**src/rtl/sysmem_fb_pkg.sv**
```systemverilog
// Shared definitions for the system-memory to frame-buffer copy engine.
// Holds the FSM state encoding, the pixel width and the default image size.
package sysmem_fb_pkg;

  typedef enum logic [2:0] {
    IDLE,
    RD_REQ,
    RD_CAP,
    WR,
    DONE
  } state_t;

  localparam int PIX_W             = 24;
  localparam int DEFAULT_NUM_WORDS = 100;

endpackage

```
**src/rtl/sysmem_fb_transfer.sv**
```systemverilog
// sysmem_fb_transfer
// Copies NUM_WORDS RGB words from system memory into the display frame buffer.
// Each word is read (RD_REQ), captured (RD_CAP), and then written with a
// WEFB/FBReady handshake (WR). Done pulses once after the last accepted write.
// Optional feature: define SYSMEM_FB_CHECKSUM_EN to add the o_checksum port,
// a running modulo-2**DW sum of every word accepted by the frame buffer.
module sysmem_fb_transfer
  import sysmem_fb_pkg::*;
#(
  parameter int NUM_WORDS = DEFAULT_NUM_WORDS,
  parameter int SM_AW     = 7,
  parameter int FB_AW     = 7,
  parameter int DW        = PIX_W
) (
  input  logic             i_clk,
  input  logic             i_reset,
  input  logic             i_start,
  output logic             o_busy,
  output logic             o_done,
  output logic             o_resm,
  output logic [SM_AW-1:0] o_addrSm,
  input  logic [DW-1:0]    i_wData,
  output logic             o_wefb,
  output logic [FB_AW-1:0] o_addrFb,
  output logic [DW-1:0]    o_fbData,
  input  logic             i_fbReady
`ifdef SYSMEM_FB_CHECKSUM_EN
  ,
  output logic [DW-1:0]    o_checksum
`endif
);

  localparam logic [SM_AW-1:0] LAST_IDX = SM_AW'(NUM_WORDS - 1);

  state_t             r_state;
  logic               r_busy;
  logic               r_done;
  logic               r_resm;
  logic               r_wefb;
  logic [SM_AW-1:0]   r_index;
  logic [DW-1:0]      r_fbData;

  logic               w_accept;
  logic               w_lastWord;

  assign w_accept   = r_wefb && i_fbReady;
  assign w_lastWord = (r_index == LAST_IDX);

  // The index is both the read address and the write address of the current word.
  assign o_addrSm = r_index;
  assign o_addrFb = FB_AW'(r_index);
  assign o_busy   = r_busy;
  assign o_done   = r_done;
  assign o_resm   = r_resm;
  assign o_wefb   = r_wefb;
  assign o_fbData = r_fbData;

  // Transfer FSM with registered strobes, index counter and captured write data.
  always_ff @(posedge i_clk) begin
    if (i_reset) begin
      r_state  <= IDLE;
      r_busy   <= 1'b0;
      r_done   <= 1'b0;
      r_resm   <= 1'b0;
      r_wefb   <= 1'b0;
      r_index  <= '0;
      r_fbData <= '0;
    end else begin
      r_done <= 1'b0;
      case (r_state)
        IDLE: begin
          if (i_start) begin
            r_state <= RD_REQ;
            r_index <= '0;
            r_busy  <= 1'b1;
            r_resm  <= 1'b1;
          end
        end
        RD_REQ: begin
          r_state <= RD_CAP;
          r_resm  <= 1'b0;
        end
        RD_CAP: begin
          r_state  <= WR;
          r_fbData <= i_wData;
          r_wefb   <= 1'b1;
        end
        WR: begin
          if (w_accept) begin
            r_wefb <= 1'b0;
            if (w_lastWord) begin
              r_state <= DONE;
              r_busy  <= 1'b0;
              r_done  <= 1'b1;
            end else begin
              r_state <= RD_REQ;
              r_index <= r_index + 1'b1;
              r_resm  <= 1'b1;
            end
          end
        end
        DONE: begin
          r_state <= IDLE;
        end
        default: begin
          r_state <= IDLE;
        end
      endcase
    end
  end

`ifdef SYSMEM_FB_CHECKSUM_EN
  logic [DW-1:0] r_checksum;

  assign o_checksum = r_checksum;

  // Running sum of accepted words; cleared when a new transfer is accepted.
  always_ff @(posedge i_clk) begin
    if (i_reset) begin
      r_checksum <= '0;
    end else if (r_state == IDLE && i_start) begin
      r_checksum <= '0;
    end else if (r_state == WR && w_accept) begin
      r_checksum <= r_checksum + r_fbData;
    end
  end
`endif

endmodule

```
**config.mk**
```make
export PLATFORM = asap7
export DESIGN_NAME = sysmem_fb_transfer
export DESIGN_NICKNAME = d
export VERILOG_FILES = /design/src/rtl/sysmem_fb_pkg.sv /design/src/rtl/sysmem_fb_transfer.sv
export SDC_FILE = /design/constraint.sdc
export NUM_CORES = 1
export LEC_CHECK = 0
export ABC_CLOCK_PERIOD_IN_PS = 270
export BUFFER_PORTS_ARGS = -buffer_cell BUFx4_ASAP7_75t_R
export CAP_MARGIN = 20
export CORE_MARGIN = 1
export CORE_UTILIZATION = 35
export CORNER = BC
export CTS_BUF_LIST = BUFx8_ASAP7_75t_R
export DETAILED_ROUTE_END_ITERATION = 16
export GPL_TIMING_DRIVEN = 1
export PLACE_DENSITY = 0.7
export SYNTH_ARGS = -nofsm -noshare
export SYNTH_HDL_FRONTEND = slang
export SYNTH_SLANG_ARGS = --single-unit
```
**constraint.sdc**
```tcl
# times in ps, capacitances in fF
create_clock -name i_clk -period 270 [get_ports i_clk]
set_clock_uncertainty 15 [all_clocks]
set_input_delay 13.5 -clock i_clk [delete_from_list [all_inputs] [get_ports i_clk]]
set_output_delay 13.5 -clock i_clk [all_outputs]
set_load 0.5 [all_outputs]
```
**asap7_excerpts/config.mk**
```make
# From asap7/config.mk (excerpt)
# The design's config.mk overrides what is set with ?=.
export DONT_USE_CELLS          = *x1p*_ASAP7* *xp*_ASAP7*
export DONT_USE_CELLS          += SDF* ICG*
export IO_PLACER_H             ?= M4
export IO_PLACER_V             ?= M5
export PLACE_DENSITY ?= 0.60
export MIN_ROUTING_LAYER       ?= M2
export MIN_CLK_ROUTING_LAYER   ?= M4
export MAX_ROUTING_LAYER       ?= M7
```
**asap7_excerpts/tech.lef**
```lef
# From asap7/lef/asap7_tech_1x_201209.lef (excerpt)
LAYER M1
  TYPE ROUTING ;
  DIRECTION VERTICAL ;
  PITCH 0.036 ;
  WIDTH 0.018 ;
END M1
LAYER M2
  TYPE ROUTING ;
  DIRECTION HORIZONTAL ;
  WIDTH 0.018 ;
  PITCH 0.045 0.036 ;
END M2
LAYER M3
  TYPE ROUTING ;
  DIRECTION VERTICAL ;
  PITCH 0.036 ;
  WIDTH 0.018 ;
END M3
LAYER M4
  TYPE ROUTING ;
  DIRECTION HORIZONTAL ;
  PITCH 0.048 ;
  WIDTH 0.024 ;
END M4
LAYER M5
  TYPE ROUTING ;
  DIRECTION VERTICAL ;
  PITCH 0.048 ;
  WIDTH 0.024 ;
END M5
LAYER M6
  TYPE ROUTING ;
  DIRECTION HORIZONTAL ;
  PITCH 0.064 ;
  WIDTH 0.032 ;
END M6
LAYER M7
  TYPE ROUTING ;
  DIRECTION VERTICAL ;
  PITCH 0.064 ;
  WIDTH 0.032 ;
  TYPE ROUTING ;
  DIRECTION VERTICAL ;
END M7
# From asap7/lef/asap7sc7p5t_28_R_1x_220121a.lef (excerpt)
SITE asap7sc7p5t
  CLASS CORE ;
  SIZE 0.054 BY 0.270 ;
END asap7sc7p5t
```
**asap7_excerpts/setRC.tcl**
```tcl
# From asap7/setRC.tcl (excerpt)
# Resistance in kohm and capacitance in fF, per um of wire. Final timing uses extracted values instead.
set_layer_rc -layer M2 -resistance 4.62311E-02 -capacitance 1.84542E-01
set_layer_rc -layer M3 -resistance 3.63251E-02 -capacitance 1.53955E-01
set_layer_rc -layer M4 -resistance 2.03083E-02 -capacitance 1.89434E-01
set_layer_rc -layer M5 -resistance 1.93005E-02 -capacitance 1.71593E-01
set_layer_rc -layer M6 -resistance 1.18619E-02 -capacitance 1.76146E-01
set_layer_rc -layer M7 -resistance 1.25311E-02 -capacitance 1.47030E-01
set_wire_rc -signal -resistance 3.23151E-02 -capacitance 1.73323E-01
set_wire_rc -clock -resistance 5.13971E-02 -capacitance 1.44549E-01
```
**asap7_excerpts/cells.lib**
```liberty
/* An excerpt, not the whole library; the values are those that the flow read. It holds, for a
   selection of cell families, the type with the most instances after synthesis of the first run.
   Some cells of the worst setup path after layout of the first run are included. Some of that
   path's arcs have their delay table, in full. Where several tables fit an arc's edges, the slowest
   sets its delay; tables that set no delay on this path are left out. Further tables are examples,
   with their first few index points only. All files have the units and conditions of the first.
   Other cells, attributes and tables are omitted. */
/* asap7/lib/NLDM/asap7sc7p5t_AO_RVT_FF_nldm_211120.lib.gz */
library (asap7sc7p5t_AO_RVT_FF_nldm_211120) {
  delay_model : table_lookup;
  capacitive_load_unit (1,ff);
  leakage_power_unit : "1pW";
  time_unit : "1ps";
  voltage_unit : "1V";
  nom_temperature : 0;
  nom_voltage : 0.77;
  operating_conditions (PVT_0P77V_0C) {
    process : 1;
    temperature : 0;
    voltage : 0.77;
  }
  lu_table_template (delay_template_7x7_x1) {
    variable_1 : input_net_transition;
    variable_2 : total_output_net_capacitance;
  }
  cell (AOI21x1_ASAP7_75t_R) {
    area : 0.11664;
    pin (Y) {
      direction : output;
      function : "(!A1 * !B) + (!A2 * !B)";
      timing () {
        related_pin : "B";
        timing_sense : negative_unate;
        timing_type : combinational;
        when : "(A1 * !A2)";
        cell_rise (delay_template_7x7_x1) {
          index_1 ("5, 10, 20, 40, 80, 160, 320");
          index_2 ("0.36, 0.72, 1.44, 2.88, 5.76, 11.52, 23.04");
          values ( \
            "6.58224, 7.57425, 9.47029, 13.229, 20.5693, 35.1955, 64.3612", \
            "8.05003, 9.04459, 10.9626, 14.6989, 22.0752, 36.696, 65.8836", \
            "10.1169, 11.4443, 13.8547, 17.8818, 25.2913, 39.8242, 68.9943", \
            "12.9424, 14.6526, 17.8209, 23.0963, 31.6689, 46.3363, 75.462", \
            "16.785, 19.029, 23.0274, 29.9133, 41.2563, 59.0409, 88.1461", \
            "22.3696, 25.2988, 30.3598, 39.3327, 54.1722, 77.5126, 113.554", \
            "30.5717, 34.2711, 40.972, 52.4448, 71.599, 102.22, 149.492" \
          );
        }
      }
    }
    pin (A1) {
      direction : input;
      capacitance : 1.23979;
    }
    pin (A2) {
      direction : input;
      capacitance : 1.08977;
    }
    pin (B) {
      direction : input;
      capacitance : 1.24162;
    }
  }
}
/* asap7/lib/NLDM/asap7sc7p5t_INVBUF_RVT_FF_nldm_220122.lib.gz */
library (asap7sc7p5t_INVBUF_RVT_FF_nldm_211120) {
  cell (INVx1_ASAP7_75t_R) {
    area : 0.04374;
    leakage_power () {
      value : 32.6162;
    }
    pin (Y) {
      direction : output;
      function : "!A";
    }
    pin (A) {
      direction : input;
      capacitance : 0.683716;
    }
  }
}
/* asap7/lib/NLDM/asap7sc7p5t_OA_RVT_FF_nldm_211120.lib.gz */
library (asap7sc7p5t_OA_RVT_FF_nldm_211120) {
  cell (OA211x2_ASAP7_75t_R) {
    area : 0.11664;
    leakage_power () {
      value : 109.87;
    }
    pin (Y) {
      direction : output;
      function : "(A1 * B * C) + (A2 * B * C)";
    }
    pin (A1) {
      direction : input;
      capacitance : 0.541166;
    }
    pin (A2) {
      direction : input;
      capacitance : 0.570419;
    }
    pin (B) {
      direction : input;
      capacitance : 0.437017;
    }
    pin (C) {
      direction : input;
      capacitance : 0.447261;
    }
  }
}
/* asap7/lib/NLDM/asap7sc7p5t_SIMPLE_RVT_FF_nldm_211120.lib.gz */
library (asap7sc7p5t_SIMPLE_RVT_FF_nldm_250407) {
  lu_table_template (delay_template_7x7) {
    variable_1 : input_net_transition;
    variable_2 : total_output_net_capacitance;
  }
  cell (NAND2x1_ASAP7_75t_R) {
    area : 0.08748;
    cell_leakage_power : 73.0228;
    leakage_power () {
      value : 73.0228;
    }
    pin (Y) {
      direction : output;
      function : "(!A) + (!B)";
    }
    pin (A) {
      direction : input;
      capacitance : 1.07898;
    }
    pin (B) {
      direction : input;
      capacitance : 1.08055;
    }
  }
  cell (OR2x2_ASAP7_75t_R) {
    area : 0.08748;
    pin (Y) {
      direction : output;
      function : "(A) + (B)";
      timing () {
        related_pin : "B";
        timing_sense : positive_unate;
        timing_type : combinational;
        cell_fall (delay_template_7x7) {
          index_1 ("5, 10, 20, 40, 80, 160, 320");
          index_2 ("1.44, 2.88, 5.76, 11.52, 23.04, 46.08, 92.16");
          values ( \
            "16.225, 18.6723, 22.7741, 29.9902, 43.6245, 70.4818, 124.008", \
            "17.7157, 20.1673, 24.2669, 31.485, 45.1278, 71.9987, 125.53", \
            "20.7449, 23.1828, 27.2918, 34.5244, 48.1613, 75.0262, 128.562", \
            "25.3558, 27.8826, 32.067, 39.4018, 53.0628, 79.912, 133.431", \
            "31.7211, 34.3749, 38.662, 46.0449, 59.873, 86.7579, 140.292", \
            "40.5492, 43.4688, 47.965, 55.4839, 69.2089, 96.2105, 149.902", \
            "53.1257, 56.3535, 61.3534, 69.1992, 83.0302, 109.82, 163.451" \
          );
        }
      }
    }
    pin (A) {
      direction : input;
      capacitance : 0.574119;
    }
    pin (B) {
      direction : input;
      capacitance : 0.572042;
    }
  }
}
/* asap7/lib/NLDM/asap7sc7p5t_SEQ_RVT_FF_nldm_220123.lib */
library (asap7sc7p5t_SEQ_RVT_FF_nldm_220123) {
  power_lut_template (passive_power_template_7x1) {
    variable_1 : input_transition_time;
  }
  cell (DFFHQNx1_ASAP7_75t_R) {
    area : 0.2916;
    leakage_power () {
      value : 150.698;
    }
    pin (QN) {
      direction : output;
      function : "IQN";
    }
    pin (CLK) {
      direction : input;
      capacitance : 0.52201;
      internal_power () {
        when : "(!D * !QN)";
        fall_power (passive_power_template_7x1) {
          index_1 ("5, 10");
          values ( \
            "0.729938, 0.724046" \
          );
        }
      }
    }
    pin (D) {
      direction : input;
      capacitance : 0.62135;
    }
    ff (IQN,IQNN) {
      clocked_on : "CLK";
      next_state : "!D";
    }
  }
}
```
==> Word-level counts from Yosys, hierarchy flattened <==
Cells that the tools add are included.
{ "classes": {"addsub": 1, "n_eq_ne": 8, "mux": 18, "bitwise_logic": 2, "reduce_logical": 11} }
{ "op_table": {"columns": ["operator", "count"], "rows": [
  ["7-bit two-way mux", 3],
  ["7-bit case mux with 2 select lines", 1],
  ["3-bit case mux with 4 select lines", 1],
  ["4-bit AND reduction", 3],
  ["3-bit two-way mux", 3],
  ["2-bit inequality test (second input constant)", 4],
  ["7-bit by 1-bit adder with 7-bit output (second input constant)", 1],
  ["7-bit equality test (second input constant)", 1],
  ["1-bit two-way mux", 7],
  ["3-bit by 2-bit equality test with 1-bit output (second input constant)", 2],
  ["1-bit case mux with 2 select lines", 2],
  ["2-bit AND reduction", 2],
  ["2-bit nonzero test", 2],
  ["3-bit by 1-bit equality test with 1-bit output (second input constant)", 1],
  ["3-bit zero test", 1],
  ["1-bit case mux with 3 select lines", 1],
  ["3-bit nonzero test", 1],
  ["3-bit OR reduction", 1],
  ["1-bit NOT", 2],
  ["1-bit logical AND", 1]
]} }
{ "word_totals": {"register_bits": 38, "inputBits": 28, "out_inout_bits": 42, "wordCells": 47} }

==> Depth between registers and ports, before layout <==
Gate-level depths: netlist of the first run.
{ "depth": {"word_depth": 4, "depth_mapped": 6, "mapped_depth_nobuf": 5} }

==> Least setup slack after synthesis of the first run <==
No wires, ideal clock.
{ "synth_path": {"kind": "register to register", "start": "reg r_state[0]", "end": "reg r_index[6] (netlist: o_addrFb[6])", "setup_ps": 15.1, "arrival_time_ps": 173.2, "required_ps": 239.9, "slack_ps": 66.6, "stages_incl_launch_ff": 7, "n_path_buf": 1, "period_less_slack_ps": 203.4, "path_cell_list": "DFFHQNx1 -> BUFx6f -> OR2x2 -> OR4x2 -> AOI21x1 -> AND5x1 -> AO211x2"} }
{ "synth_between": {"elab_chain_len": 3, "elab_cells_between_ends": 8, "cone_classes": "eq/ne (4); mux (1); reduce/logical (3)"} }
{ "synth_rtl": {"columns": ["element", "line", "rtl"], "rows": [
  ["start: declaration", "sysmem_fb_transfer.sv:35", "state_t r_state;"],
  ["start signal: assignment", "sysmem_fb_transfer.sv:61", "r_state <= IDLE;"],
  ["start signal: assignment", "sysmem_fb_transfer.sv:73", "r_state <= RD_REQ;"],
  ["start signal: assignment", "sysmem_fb_transfer.sv:80", "r_state <= RD_CAP;"],
  ["3-bit by 2-bit equality test with 1-bit output / 3-bit zero test (equally long branches)", "sysmem_fb_transfer.sv:70", "case (r_state)"],
  ["2-bit inequality test (no source line) / 2-bit nonzero test (equally long branches)", null, null],
  ["4-bit AND reduction (no source line)", null, null],
  ["end signal: assignment", "sysmem_fb_transfer.sv:97", "r_index <= r_index + 1'b1;"],
  ["end: declaration", "sysmem_fb_transfer.sv:40", "logic [SM_AW-1:0] r_index;"]
]} }
Parallel ways exist; a longest one is shown, timed or not.
A chain may end at the register's enable or synchronous reset.

==> Worst setup path in the final report of the first run <==
{ "layout_path": {"start": "reg r_state[1]", "end": "reg r_index[6] (netlist: o_addrFb[6])"} }
Same word-level chain as after synthesis.

==> Cells and area after synthesis of the first run, for the excerpt's cell types <==
{ "synth_cells_by_type": {"columns": ["cell_type", "count", "total_area_um2"], "rows": [
  ["INVx1", 39, 1.706],
  ["DFFHQNx1", 38, 11.081],
  ["OA211x2", 29, 3.383],
  ["NAND2x1", 27, 2.362],
  ["AOI21x1", 5, 0.583],
  ["OR2x2", 2, 0.175],
  ["types not in the excerpt (21)", 71, 6.780],
  ["all cells", 211, 26.069]
]} }

==> Worst setup path after layout of the first run, arc by arc <==
With extracted wires. A load is pins plus wire; the timer also models wire resistance, so a delay can differ from the table's value at that load.
{ "layout_launch": {"kind": "register to register", "launch_clock_arrival_ps": 36.3} }
{ "layout_path_arcs": {"columns": ["cell_type", "arc", "edge_in_out", "input_wire_delay_ps", "in_slew_ps", "fanout", "output_load_fF", "arc_delay_ps"], "rows": [
  ["DFFHQNx1", "CLK to QN", "rise to fall", 0.0, 12.6, 7, 6.05, 53.1],
  ["OR2x2", "B to Y", "fall to fall", 0.6, 40.9, 2, 1.54, 25.7],
  ["OR4x2", "D to Y", "fall to fall", 0.1, 9.2, 3, 3.71, 37.0],
  ["AOI21x1", "B to Y", "fall to rise", 0.1, 18.5, 7, 4.76, 22.1],
  ["AND5x1", "D to Y", "rise to rise", 0.5, 34.2, 1, 0.98, 33.3],
  ["AO211x2", "C to Y", "rise to rise", 0.1, 14.3, 1, 0.66, 17.3]
]} }
{ "layout_path_end": {"arrival_time_ps": 226.2, "required_ps": 283.7, "slack_ps": 57.5} }

==> results_dict.tcl, run 1 <==
set metrics [dict create \
    outcome "finished, final reports clean" \
    cp-start-kind "register" \
    numCtsBuffers 5 \
    p_comb_frac 0.248 \
    cp.buffers_inverters 0 \
    cts_buffer_depth 2 \
    gp_congestion 0.5057 \
    cts.htree.levels 2 \
    synth_comb_area_leader "compound AO/OA/AOI/OAI gates" \
    leakage_nw 24.01 \
    ys_seq_area_frac 0.4251 \
    pin_count 70 \
    power.share.switching 0.2508 \
    clk_pin_slew_ps 13 \
    slowest_stage "DFFHQNx1" \
    switchingPower_mw 0.1464 \
    crit_family "simple AND/OR/NAND/NOR gates" \
    final_cells 377 \
    hold_viol 0 \
    grt_use_total 0.06281 \
    drv_cap 0 \
    cts_root_buffer "BUFx8" \
    grt_start_max_net_pins 27 \
    p_per_area_nw_per_um2 15350 \
    area_delta_synth_final_pct 45.86 \
    ant_nets 0 \
    drc_errors 0 \
    layout_min_cycle_time_ps 212.5 \
    antennaDiodeCount 0 \
    holdCritPathClass "input pin to register" \
    grt.overflow.total 0 \
    cts_sinks 38 \
    wl_um 586 \
    yosys_most_used_dff "DFFHQNx1" \
    start_util 0.3627 \
    synthTopCellsByArea "DFFHQNx1, OA211x2, NAND2x1, INVx1, BUFx2" \
    die_w_um 10.63 \
    vias_per_cell 5.775 \
    seq_power_share 0.443 \
    hpwl_um 403.9 \
    synth_area_um2 26.07 \
    die_area_um2 113.0 \
    slew_headroom 0.8130 \
    synth.top_cell.area_share 0.4251 \
    required_ps 284 \
    vdd_ir_drop_max_mv 3.220 \
    syn_inst 211 \
    drtPass1Iterations 3 \
    placement.io_buffers 69 \
    setup_viol 0 \
    nNetsFinal 342 \
    p_int_mw 0.4374 \
    synth_cell_type_count 27 \
    slew_violations 0 \
    cts_tree "done" \
    clock_latency_ps 36 \
    synthesis.nets 239 \
    reg2reg_slack_ps 58 \
    period_share 0.7869 \
    synth_compound_area_frac 0.2601 \
    num_vias 2177 \
    rsz0062_at_grt "false" \
    synth-simple-area-share 0.1846 \
    cts_resized 0 \
    grt_pass1_vias 2078 \
    drtIter0Drc 41 \
    synthXorXnorAreaFrac 0 \
    core_um2 71.86 \
    yosys_warnings 1 \
    synthAdderAreaFrac 0 \
    cp_max_fo 7 \
    wire_per_inst_um 1.554 \
    drive_gt1_frac 0.5429 \
    max_stage_delay_ps 53 \
    crit_chain "OR2x2 > OR4x2 > AOI21x1 > AND5x1 > AO211x2" \
    ys_async_sr_fraction 0 \
    die_y_um 10.63 \
    fin_setup_tns_ps 0 \
    synth_largest_area_cell "DFFHQNx1" \
    dp.cells 326 \
    worst_slew_pin_slew_ps 59.84 \
    grt_pass1_wl_um 918 \
    pwr-share-clk 0.309 \
    ys_ff_latch 38 \
    syn_avg_cell_area_um2 0.1235 \
    fmaxAchievable_mhz 4707 \
    worst_ep_arrival_time_ps 226 \
    rows 31 \
    criticalPathCategory "register to register" \
    end_kind "register" \
]
cell usage in the layout (no fill, tap or decap), drive strengths merged:
cell type  Yosys  final
AOI211         1      1
INV           41     43
OA33           1      1
AO211          1      1
AND4           1      1
OR2            2      2
OA211         29     29
AOI21          5      5
AO221          2      2
AO21          10     10
DFFHQN        38     38
AND3           8      8
OA21           7      7
NAND2         27     27
AO33           1      1
OR4            1      1
OAI21          2      2
AND2           3      3
BUF           19    121
AND5           1      1
NOR2           7      7
OR3            4      4
power groups by stage:
stage	registers, mW	clock network (mW)	logic, mW
6_report	0.259	0.180	0.145
3_5_place_dp	0.265	0	0.130
4_1_cts	0.259	0.182	0.143
3_3_place_gp	0.265	0	0.130
2_1_floorplan	0.261	0	0.0864
5_1_grt	0.260	0.187	0.152
final cells by class:
class                      instances  area [um^2]
clock buffer                       6        1.050
inverter                          41        1.852
sequential                        38        11.08
tap                               62        1.808
multi-input combinational        113        11.59
clock inverter                     2       0.1458
timing repair buffer             115        10.50
fill                             358        33.84
worst reg2reg max path, stage delays in order (launching register included):
cell and delay [ps]:
DFFHQNx1 53, OR2x2 26, OR4x2 37, AOI21x1 22, AND5x1 34, AO211x2 17
layer usage:
layer / GRT usage / routed length, um / vias to the layer above
M1: - / - / 897
M2: 0.1397 / 233 / 1115
M3: 0.1194 / 265 / 136
M4: 0.02467 / 64 / 29
M5: 0.02303 / 22 / 0
M6: 0 / 0 / 0
M7: 0 / 0 / -
synthesized netlist by cell type, types with 3 or more instances:
master,number
OR3x1,4
AND3x1,7
BUFx2,16
DFFHQNx1,38
AND2x2,3
NOR2x1,7
AOI21x1,5
OA21x2,7
INVx1,39
OA211x2,29
AO21x1,10
NAND2x1,27
sequential cells by signal (all words and copies together), names as in the netlist:
register,cells
o_fbData,24
r_state,3
o_resm,1
o_addrFb,7
o_done,1
o_busy,1
o_wefb,1
cells by family (layout without fill, tap and decap cells):
family	after synthesis	in the layout
compound gates	59	59
buf+inv	60	164
flops	38	38
simple gates	54	54
through the flow:
step / utilization / power, mW / setup WS (ps) / area, um^2 / hold WS, ps
after floorplan: - / 0.3477 / 66.63 / 26.07 / 8.427
after global placement: 0.4689 / 0.3948 / 54.98 / 33.69 / 15.96
after detailed placement: 0.4689 / 0.3950 / 53.84 / 33.69 / 16.46
after CTS: 0.5230 / 0.5841 / 58.69 / 37.59 / 0.05451
after global routing: 0.5291 / 0.5989 / 52.77 / 38.02 / 0.1589
final: 0.5291 / 0.5838 / 57.53 / 38.02 / 0.2260
final timing paths:
check | start | to | cells after the start
hold reg to reg | o_resm | o_resm | 1
hold / removal | i_wData[12] | o_fbData[12] | 3
setup / recovery | r_state[1] | o_addrFb[6] | 5
setup reg to reg | r_state[1] | o_addrFb[6] | 5
timing repair:
action	4_1_cts	5_1_grt
setup buffers	0	0
endpoints found under the hold margin	32	6
hold buffers	37	6
No activity file was read; power rests on OpenSTA's default activity.
==> run 2: changes to the inputs <==
Settings changed: ABC_CLOCK_PERIOD_IN_PS 270 to 205.
Clock period 270 ps to 205 ps, I/O delays scaled along.
==> results_dict.tcl, run 2 (synthesized netlist as in run 1, its figures left out) <==
set metrics [dict create \
    placement.io_buffers 69 \
    top_layer "M5" \
    p_per_area_nw_per_um2 19470 \
    grt_start_max_net_pins 27 \
    end_kind "register" \
    slew_headroom 0.8328 \
    cp.depth 6 \
    cts_tree "done" \
    drtIter0Drc 81 \
    final_cell_area_um2 39.83 \
    criticalPathCategory "register to register" \
    outcome "finished, final reports clean" \
    holdWs_ps 7.926 \
    wl_m2_um 225 \
    dr_wl_m4_um 67 \
    cp_max_fo 5 \
    fin_ws_ps 15.55 \
    die_area_um2 113.0 \
    cp.buffers_inverters 2 \
    wl_m3_um 267 \
    layout_min_cycle_time_ps 189.5 \
    max_stage_delay_ps 42 \
    clk_pin_slew_ps 12 \
    area_delta_synth_final_pct 52.80 \
    hpwl_um 418.4 \
    numCtsBuffers 5 \
    timing.rr.start "o_addrFb[6]" \
    p_total_mw 0.7755 \
    drv_cap 0 \
    hold_viol 0 \
    cts_buffer_depth 2 \
    drive_gt1_frac 0.5727 \
    nNetsFinal 364 \
    final_cell_mix "BUFx4, BUFx2, INVx1" \
    vdd_ir_drop_max_mv 5.986 \
    die_y_um 10.63 \
    crit_family "compound AO/OA/AOI/OAI gates" \
    holdCritPathClass "input pin to register" \
    slew_violations 0 \
    clock_latency_ps 36 \
    worst_slew_pin_slew_ps 53.50 \
    timing.rr.end "o_addrFb[1]" \
    crit_chain "INVx1 > AND4x1 > AOI21x1 > BUFx3 > AO33x2 > AO21x1" \
    vias_per_cell 5.609 \
    grt_use_total 0.06483 \
    gp_congestion 0.5074 \
    worst_ep_arrival_time_ps 209 \
    rows 31 \
    slowest_stage "DFFHQNx1" \
    num_vias 2238 \
    ant_nets 0 \
    fmaxAchievable_mhz 5278 \
    cts_root_buffer "BUFx8" \
    drtPass1Iterations 2 \
    cts_sinks 38 \
    reg2reg_slack_ps 16 \
    grt.overflow.total 0 \
    core_um2 71.86 \
    pin_count 70 \
    dpl_cell_area_um2 34.63 \
    rsz0062_at_grt "false" \
    fin_setup_tns_ps 0 \
    leakage_nw 26.02 \
    die_w_um 10.63 \
    largest_register_ffs 24 \
    cts_resized 0 \
    worst_r2r_path_depth 6 \
    wl_um 580 \
    critPathCapture "o_addrFb[1]" \
    grt_pass1_wl_um 972 \
    setup_viol 0 \
    start_util 0.3627 \
    grt_pass1_vias 2291 \
    required_ps 224 \
    cp-startpoint "o_addrFb[6]" \
    antennaDiodeCount 0 \
    cp-start-kind "register" \
    cts.htree.levels 2 \
    pre_cts_slack_ps 12.76 \
    mostFrequentLayoutCell "BUFx4" \
    cts_setup_buffers 0 \
    period_share 0.9242 \
    wire_per_inst_um 1.454 \
    drc_errors 0 \
]
run 2: layer usage:
metal,up-vias,global-route usage
M1,941,-
M2,1140,0.1352
M3,127,0.1328
M4,30,0.02939
M5,0,0.01699
M6,0,0
M7,-,0
run 2: timing repair:
action / CTS / global route
hold buffers: 55 / 0
setup endpoints to repair: 0 / 0
endpoints found under the hold margin: 32 / 0
run 2: how the worst min path moves through the flow:
stage / cells after the start / start / end
2_1_floorplan: 2 / i_fbReady / o_wefb
3_3_place_gp: 2 / i_reset / o_wefb
4_1_cts: 4 / i_fbReady / r_state[2]
5_1_grt: 4 / i_wData[11] / o_fbData[11]
6_report: 4 / i_fbReady / r_state[2]
3_5_place_dp: 2 / i_reset / o_addrFb[2]
run 2: tightest hold or removal path: cells and delay by family:
kind                   cells  cell delay [ps]
AND/OR/NAND/NOR            2               30
buffers and inverters      2               29
run 2: cell type report:
type	count	area, um^2
fillers	369	32.03
repair buffers	137	12.31
multi-input cells	113	11.59
flip-flops and latches	38	11.08
inverters	41	1.852
well taps	62	1.808
clock buffers	6	1.050
clock inverters	2	0.1458
run 2: through the flow:
stage / cells / util
after floorplan: 211 / -
after global placement: 336 / 0.4818
after detailed placement: 336 / 0.4818
after CTS: 399 / 0.5543
after global routing: 399 / 0.5543
final: 399 / 0.5543
run 2: report_power, final:
part | leakage (nW) | switching [mW] | internal [mW]
Clock | 1.01 | 0.0996 | 0.137
Sequential | 6.20 | 0.0180 | 0.320
Combinational | 18.8 | 0.0756 | 0.125
Total | 26.0 | 0.193 | 0.582
